File: src/rtl/regfile_pkg.sv
// rtl/regfile_pkg.sv - shared sizes and types for the write-back register file
package regfile_pkg;

    localparam int NUM_REGS = 16;
    localparam int DATA_W   = 32;
    localparam int CNT_W    = 2;

    localparam logic [3:0] PC_REG = 4'd15;

    typedef logic [3:0]        reg_addr_t;
    typedef logic [DATA_W-1:0] word_t;
    typedef logic [CNT_W-1:0]  cnt_t;

    localparam cnt_t CNT_MAX = '1;

endpackage

File: src/rtl/wb_scoreboard.sv
// rtl/wb_scoreboard.sv - per-register in-flight writer counters and per-port hazard flags
module wb_scoreboard
    import regfile_pkg::*;
(
    input  logic       clk,
    input  logic       reset,
    input  logic       issue_valid,
    input  logic       issue_we,
    input  logic [3:0] issue_dest,
    input  logic       wb_we,
    input  logic [3:0] wb_dest,
    input  logic       flush,
    input  logic [3:0] ra1,
    input  logic [3:0] ra2,
    input  logic [3:0] ra3,
    output logic       busy1,
    output logic       busy2,
    output logic       busy3,
    output logic       last1,
    output logic       last2,
    output logic       last3
);

    cnt_t cnt_q [NUM_REGS];
    cnt_t cnt_d [NUM_REGS];
    logic inc;
    logic dec;
    logic underflow;
    logic overflow;

    // Next counter values: issue adds a writer, write-back retires one; R15 never tracked.
    always_comb begin
        inc       = issue_valid & issue_we & (issue_dest != PC_REG);
        dec       = wb_we & (wb_dest != PC_REG);
        underflow = 1'b0;
        overflow  = 1'b0;
        for (int r = 0; r < NUM_REGS; r++) begin
            cnt_d[r] = cnt_q[r];
            if (flush) begin
                cnt_d[r] = '0;
            end else if (inc && (issue_dest == reg_addr_t'(r)) &&
                         !(dec && (wb_dest == reg_addr_t'(r)))) begin
                if (cnt_q[r] == CNT_MAX) begin
                    overflow = 1'b1;
                end else begin
                    cnt_d[r] = cnt_q[r] + 1'b1;
                end
            end else if (dec && (wb_dest == reg_addr_t'(r)) &&
                         !(inc && (issue_dest == reg_addr_t'(r)))) begin
                if (cnt_q[r] == '0) begin
                    underflow = 1'b1;
                end else begin
                    cnt_d[r] = cnt_q[r] - 1'b1;
                end
            end
        end
    end

    // Counter state; reset and flush both leave every register idle.
    always_ff @(posedge clk) begin
        if (reset) begin
            for (int r = 0; r < NUM_REGS; r++) begin
                cnt_q[r] <= '0;
            end
        end else begin
            cnt_q <= cnt_d;
        end
    end

    // Saturation only hides a bookkeeping bug upstream, so make it loud in simulation.
    always_ff @(posedge clk) begin
        if (!reset && !flush) begin
            assert (!underflow);
            assert (!overflow);
        end
    end

    assign busy1 = (cnt_q[ra1] != '0);
    assign busy2 = (cnt_q[ra2] != '0);
    assign busy3 = (cnt_q[ra3] != '0);

    // The last outstanding writer retiring now is covered by the bypass path.
    assign last1 = dec & (wb_dest == ra1) & (cnt_q[ra1] == cnt_t'(1));
    assign last2 = dec & (wb_dest == ra2) & (cnt_q[ra2] == cnt_t'(1));
    assign last3 = dec & (wb_dest == ra3) & (cnt_q[ra3] == cnt_t'(1));

endmodule

File: src/rtl/wb_register_file.sv
// rtl/wb_register_file.sv - write-back register file with bypassed read ports and decode stall
module wb_register_file
    import regfile_pkg::*;
(
    input  logic        clk,
    input  logic        reset,
    input  logic        regwBoolean,
    input  logic [31:0] FinalResult,
    input  logic [3:0]  regselectordest,
    input  logic [31:0] pc_plus8,
    input  logic [3:0]  ra1,
    input  logic [3:0]  ra2,
    input  logic [3:0]  ra3,
    input  logic        use1,
    input  logic        use2,
    input  logic        use3,
    input  logic        issue_valid,
    input  logic        issue_we,
    input  logic [3:0]  issue_dest,
    input  logic        flush,
    output logic [31:0] rd1,
    output logic [31:0] rd2,
    output logic [31:0] rd3,
    output logic        stall
);

    word_t regs_q [NUM_REGS];
    word_t regs_d [NUM_REGS];
    logic  busy1, busy2, busy3;
    logic  last1, last2, last3;

    // PC alias first, then same-cycle write-through, then stored value.
    function automatic word_t read_port(input reg_addr_t ra, input word_t stored);
        if (ra == PC_REG) begin
            return pc_plus8;
        end else if (regwBoolean && (regselectordest == ra)) begin
            return FinalResult;
        end else begin
            return stored;
        end
    endfunction

    // Commit the write-back result; R15 writes are discarded.
    always_comb begin
        regs_d = regs_q;
        if (regwBoolean && (regselectordest != PC_REG)) begin
            regs_d[regselectordest] = FinalResult;
        end
    end

    // Register array state; a flush does not block the write-back commit.
    always_ff @(posedge clk) begin
        if (reset) begin
            for (int r = 0; r < NUM_REGS; r++) begin
                regs_q[r] <= '0;
            end
        end else begin
            regs_q <= regs_d;
        end
    end

    // Three combinational read ports for decode.
    always_comb begin
        rd1 = read_port(ra1, regs_q[ra1]);
        rd2 = read_port(ra2, regs_q[ra2]);
        rd3 = read_port(ra3, regs_q[ra3]);
    end

    wb_scoreboard u_scoreboard (
        .clk         (clk),
        .reset       (reset),
        .issue_valid (issue_valid),
        .issue_we    (issue_we),
        .issue_dest  (issue_dest),
        .wb_we       (regwBoolean),
        .wb_dest     (regselectordest),
        .flush       (flush),
        .ra1         (ra1),
        .ra2         (ra2),
        .ra3         (ra3),
        .busy1       (busy1),
        .busy2       (busy2),
        .busy3       (busy3),
        .last1       (last1),
        .last2       (last2),
        .last3       (last3)
    );

    // Stall when a consumed source still waits on a writer that is not retiring now.
    always_comb begin
        stall = (use1 & (ra1 != PC_REG) & busy1 & ~last1) |
                (use2 & (ra2 != PC_REG) & busy2 & ~last2) |
                (use3 & (ra3 != PC_REG) & busy3 & ~last3);
    end

endmodule

File: config.mk
export PLATFORM = ihp-sg13g2
export DESIGN_NAME = wb_register_file
export DESIGN_NICKNAME = d
export VERILOG_FILES = /design/src/rtl/regfile_pkg.sv /design/src/rtl/wb_scoreboard.sv /design/src/rtl/wb_register_file.sv
export SDC_FILE = /design/constraint.sdc
export NUM_CORES = 2
export LEC_CHECK = 0
export BUFFER_PORTS_ARGS = -buffer_cell sg13g2_buf_2
export CORE_MARGIN = 18
export CORE_UTILIZATION = 36
export CTS_CLUSTER_DIAMETER = 150
export CTS_CLUSTER_SIZE = 6
export DETAILED_ROUTE_END_ITERATION = 6
export SYNTH_ARGS = -nofsm -noshare
export SYNTH_HDL_FRONTEND = slang
export SYNTH_HIERARCHICAL = 1
export SYNTH_SLANG_ARGS = --single-unit
export TNS_END_PERCENT = 1
File: constraint.sdc
create_clock -name clk -period 1.5 [get_ports clk]
set_clock_uncertainty 0.1 [all_clocks]
set_input_delay 0.15 -clock clk [delete_from_list [all_inputs] [get_ports clk]]
set_output_delay 0.15 -clock clk [all_outputs]
set_load 0.03 [all_outputs]
==> Yosys cells after proc, flatten, opt, wreduce, memory -nomap -nowiden <==
Cells that the tools add are included.
W data, S select, Z words.
{ "classes": {"add_sub_neg": 32, "magnitude_cmp": 5, "eq_ne": 92, "n_mux": 91, "n_bitwise": 27, "n_reduce_logical": 155} }
{ "ops": {"columns": ["operator", "n"], "rows": [
  ["$bwmux W512", 1],
  ["$mux W32", 13],
  ["$bmux W32 S4", 3],
  ["$mux W2", 70],
  ["$demux W32 S4", 1],
  ["$eq A4 B4 Y1 const B", 19],
  ["$logic_and A1 B1 Y1", 69],
  ["$reduce_and A3 Y1", 16],
  ["$reduce_bool A2 Y1", 19],
  ["$add A2 B1 Y2 const B", 16],
  ["$eq A2 B2 Y1 const B", 16],
  ["$eq A4 B3 Y1 const B", 8],
  ["$logic_not A1 Y1", 32],
  ["$logic_not A2 Y1", 16],
  ["$ne A2 B1 Y1 const B", 16],
  ["$ne A2 B2 Y1 const B", 16],
  ["$sub A2 B1 Y2 const B", 16],
  ["$bmux W2 S4", 3],
  ["$ge A5 B5 Y1 const B", 4],
  ["$ne A4 B4 Y1 const B", 5],
  ["$not A4 Y5", 4],
  ["$and A1 B1 Y1", 18],
  ["$eq A4 B2 Y1 const B", 4],
  ["$eq A4 B4 Y1", 3],
  ["other kinds (7)", 14]
]} }
{ "totals": {"regBits": 544, "inputBits": 93, "out_inout_bits": 97, "word_cells": 434} }

==> Logic depth before layout (Yosys ltp) <==
{ "logic_depth": {"word_depth": 10, "depth_mapped": 9, "ltp_nobuf": 8} }

==> Cells and area by module <==
The synthesis kept the hierarchy.
{ "by_module_without_submodules": {"columns": ["mod", "instances", "cells_each", "area_per_inst_um2", "seq_area_each_um2"], "rows": [
  ["wb_register_file", 1, 3906, 68672.1, 23514.6],
  ["wb_scoreboard", 1, 393, 5823.7, 1469.7]
]} }

==> Least setup slack after synthesis <==
No wires, ideal clock.
{ "synth_path": {"kind": "input to output", "startpoint": "in ra1[2]", "endpoint": "out stall", "t_arrival_ps": 1154, "required_ps": 1250, "path_slack_ps": 96, "cell_stages": 8, "path_buffers": 1, "path_cell_list": "buf_4 -> mux4_1 -> a221oi_1 -> nor2_1 -> nor4_1 -> inv_1 -> nand4_1 -> nand3_1"} }
{ "synth_via": {"elab_chain_cells": 10, "elab_cells_between_ends": 16, "classes_between": "eq/ne (3); mux (3); bitwise (9); reduce/logical (1)"} }
{ "synth_rtl": {"columns": ["element", "line", "text"], "rows": [
  ["start: declaration", "wb_register_file.sv:11", "input logic [3:0] ra1,"],
  ["$not A4 Y5 (not written as such)", "wb_scoreboard.sv:83", "assign last1 = dec & (wb_dest == ra1) & (cnt_q[ra1] == cnt_t'(1));"],
  ["$bmux W2 S4", "wb_scoreboard.sv:83", null],
  ["$mux W2 (not written as such) (2 in a row)", "wb_scoreboard.sv:83", null],
  ["$eq A2 B1 Y1", "wb_scoreboard.sv:83", null],
  ["$and A1 B1 Y1 *", "wb_scoreboard.sv:83", null],
  ["named net last1", "wb_register_file.sv:30", "logic last1, last2, last3;"],
  ["$not A1 Y1 *", "wb_register_file.sv:91", "stall = (use1 & (ra1 != PC_REG) & busy1 & ~last1) |"],
  ["$and A1 B1 Y1 *", "wb_register_file.sv:91", null],
  ["$or A1 B1 Y1 *", "wb_register_file.sv:91", null],
  ["$or A1 B1 Y1 *", "wb_register_file.sv:92", "(use2 & (ra2 != PC_REG) & busy2 & ~last2) |"],
  ["end: declaration", "wb_register_file.sv:24", "output logic stall"]
]} }
The timed path passes the listed nets; every way through them passes the cells marked *. The select of a mux whose other input is x is not followed.

==> Worst setup path after layout <==
{ "layout_path": {"startpoint": "in ra3[0]", "endpoint": "out rd3[0]"} }
{ "layout_via": {"elab_chain_cells": 6, "elab_cells_between_ends": 9, "classes_between": "eq/ne (2); mux (5); bitwise (1); reduce/logical (1)"} }
{ "layout_rtl": {"columns": ["element", "line", "text"], "rows": [
  ["start: declaration", "wb_register_file.sv:13", "input logic [3:0] ra3,"],
  ["$not A4 Y5 (not written as such)", "wb_register_file.sv:66", "rd3 = read_port(ra3, regs_q[ra3]);"],
  ["$bmux W32 S4", "wb_register_file.sv:66", null],
  ["$mux W32 (not written as such) (2 in a row)", "wb_register_file.sv:66", null],
  ["$mux W32", "wb_register_file.sv:36", "end else if (regwBoolean && (regselectordest == ra)) begin"],
  ["$mux W32 *", "wb_register_file.sv:34", "if (ra == PC_REG) begin"],
  ["end: declaration", "wb_register_file.sv:23", "output logic [31:0] rd3,"]
]} }
Mark *: on every way between the ends. The rest lies on a longest branch, timed or not. The select of a mux whose other input is x is not followed.

==> summary.txt <==
Status: finished, violations left
Failing checks: max-fanout violations, negative setup slack
Most common cell after layout, fill and taps aside: nand2_1
Final Hold Violating Endpoints: 0
Core ar.: 206000 µm²
GR Util All Layers: 12.0%
Starting Density: 36.1%
Register bit total from synthesis: 510
Largest net degree at the start of global routing: 17
1st-iter DRT viols: 3439
RSZ-0062 raised after global routing: true
Most frequent cells in the layout: nand2_1, tiehi, dfrbpq_1
Register area share after synthesis: 33.5%
Antenna Cells: 0
Normalized max-slew margin: 78.2%
First-pass iteration count of the detailed router: 5
Vias: 39.1k
Tcrit/Tclk final: 134%
Die X: 491 µm
Syn_area_per_cell: 17.3 µm²
Vias in the first global route: 37.8k
Die height: 491 µm
Post-synthesis cell type count: 43
Final setup TNS: -19420 ps
Final setup margin: -509 ps
Worst VDD drop: 27.1 mV
Power Total: 0.0398 W
Crit end category: output pin
Placed cells: 5511
First-pass GRT wire length: 326 mm
Routed Antenna Nets: 0
Tapcells: 0
Maximum capacitance violations: 0
Yosys warns: 4
Metal4 wire length: 21.2 mm
I/O Pins: 190
Metal2 wire length: 108 mm
FF-to-FF End: u_scoreboard/cnt_q[26]
HPWL Detailed: 183 mm
Setup crit start kind: input pin
Total grt overflow: 0
Synth Cell Area: 74500 µm²
WL final: 231 mm
Crit path to: rd3[0]
TritonCTS clock tree: done
Reg clk slew, reported paths: 20 ps
Area growth syn-to-layout: 23.4%
Crit path kind: input pin to output pin
DIE AREA: 241000 µm²
FMAX: 0.498 GHz
Layout Cells excl Fill: 5649
R2r setup slk: 490 ps
Cells after synthesis: 4299
Critical Path RT: 1250 ps
Number of port buffers: 189
RePlAce Congestion: 0.544
Rows: 120
Worst-case reg-to-reg path depth: 5
Critical path startpoint: ra3[0]
# setup viols final: 97
Xor and xnor area share after synthesis: 0.604%
H-tree levels: 4
Share of cells above drive strength 1: 29.2%
Avg WL per Cell: 40.9 µm
Max-fanout violation count: 1
Fin util: 44.6%
Metal3 WL: 101 mm
# fillers: 12.1k
CP arrival: 1760 ps
Fin area: 92000 µm²
P per Cell Area: 432 nW/µm²
Worst Path Max Fanout: 6
Clock Tree Root: buf_16
Num CTS Buffers: 102
DRC: 0
Largest family of logic cells by synthesized area: simple AND/OR/NAND/NOR gates
Mux cell area share after synthesis: 17.6%
Worst-margin pin slew: 546 ps
Nets: 5733
Top_reg_cell synth: dfrbpq_1
Longest Clk Path Bufs: 3
Via density: 6.93
Reg2reg start: u_scoreboard/cnt_q[26]
Compound-Gate Fraction of Synth Area: 15.9%
Min-Delay Path Class: input pin to register
Simple-gate share of the synthesized area: 19.1%
Placed Area: 85600 µm²
Pleak: 7860 nW
Final worst path period need: 2010 ps
Slew Viols, Final: 0
Worst-Skew Late Latency: 360 ps
Initial antenna violation count: 0
CTS sink cnt: 510
==> cell type report <==
class / instances / area (µm²) / area share [%]
flip-flops and latches: 510 / 25100 / 27.3
repair buffers: 1259 / 17900 / 19.5
tie cells: 510 / 3700 / 4.03
clock buffers: 113 / 5130 / 5.57
inverters: 66 / 381 / 0.414
multi-input cells: 3191 / 39700 / 43.2
==> kinds of logic (layout without fill, tap and decap cells) <==
kind of cell              after synthesis  count (layout)
and+or+nand+nor                      1587            1587
AOI/OAI and AO/OA                    1085            1085
buffers and inverters                 596            1438
DFF                                   510             510
muxes                                 488             488
xor gates and xnor gates               31              31
other                                   2             510
==> cells in the mapped netlist (all sizes together) (3+ instances only) <==
library cell  instances  area, µm²
nand2              1109       9370
a21oi               532       5800
buf                 529       9470
dfrbpq              510      25000
mux2                275       4990
o21ai               272       2470
mux4                213       8120
nand2b              147       1350
a221oi              141       2050
a22oi               140       1520
nor3                 77        924
inv                  66        376
and2                 64        581
nor2                 57        457
and4                 34        495
nor2b                29        292
xor2                 20        290
nand3                15        136
or2                  14        127
nand3b               13        165
xnor2                11        160
nand4                 8       87.1
nor4                  8        109
or3                   7       88.9
and3                  3       38.1
==> where the power goes <==
part | switching, W | internal (W)
Sequential | 0.000121 | 0.0187
Clock | 0.00510 | 0.0109
Combinational | 0.00262 | 0.00234
==> flip-flops by register name (all words and copies together) (netlist names) <==
name                cells
regs_q                480
u_scoreboard/cnt_q     30
==> worst max-delay path: stages <==
cell	delay, ps
buf_4	130
buf_16	100
buf_16	70
nor2b_2	110
buf_2	120
buf_2	100
a22oi_1	130
inv_1	80
nor3_1	50
o21ai_1	440
buf_8	200
buf_16	80
==> timing repair <==
| action | CTS | global route |
|---|---|---|
| hold buffers | 18 | 0 |
| setup buffers | 7 | 0 |
| gates cloned | 0 | 0 |
| resized for setup | 166 | 56 |
| pin swaps | 58 | 24 |
| hold endpoints to repair | 41 | 0 |
| endpoints found under the setup margin | 97 | 97 |
==> per-layer routing <==
layer | track usage (%) | share of wire, % | up-vias
Metal1 | - | - | 18000
Metal2 | 28.4 | 47 | 18800
Metal3 | 19.1 | 44 | 2303
Metal4 | 1.50 | 9.2 | 59
Metal5 | 0.0487 | 0.31 | -
==> stage by stage <==
| step | hold WS [ps] | setup WS, ps |
|---|---|---|
| 5_1_grt | 7.01 | -623 |
| 4_1_cts | 2.62 | -514 |
| 3_3_place_gp | 207 | -616 |
| 3_5_place_dp | 213 | -637 |
| 2_1_floorplan | 195 | 95.8 |
| 6_report | 78.8 | -509 |
==> how the worst min path moves through the flow <==
stage / start / endpoint / slack, ps / cells after the start
after floorplan: regs_q[60] / regs_q[60] / 190 / 2
after CTS: FinalResult[27] / regs_q[251] / 3 / 4
after global placement: regs_q[168] / regs_q[168] / 210 / 2
after global routing: FinalResult[27] / regs_q[251] / 7 / 4
after detailed placement: regs_q[429] / regs_q[429] / 210 / 2
final: FinalResult[10] / regs_q[106] / 80 / 4
Note: power is estimated with default switching activity, not from simulation.
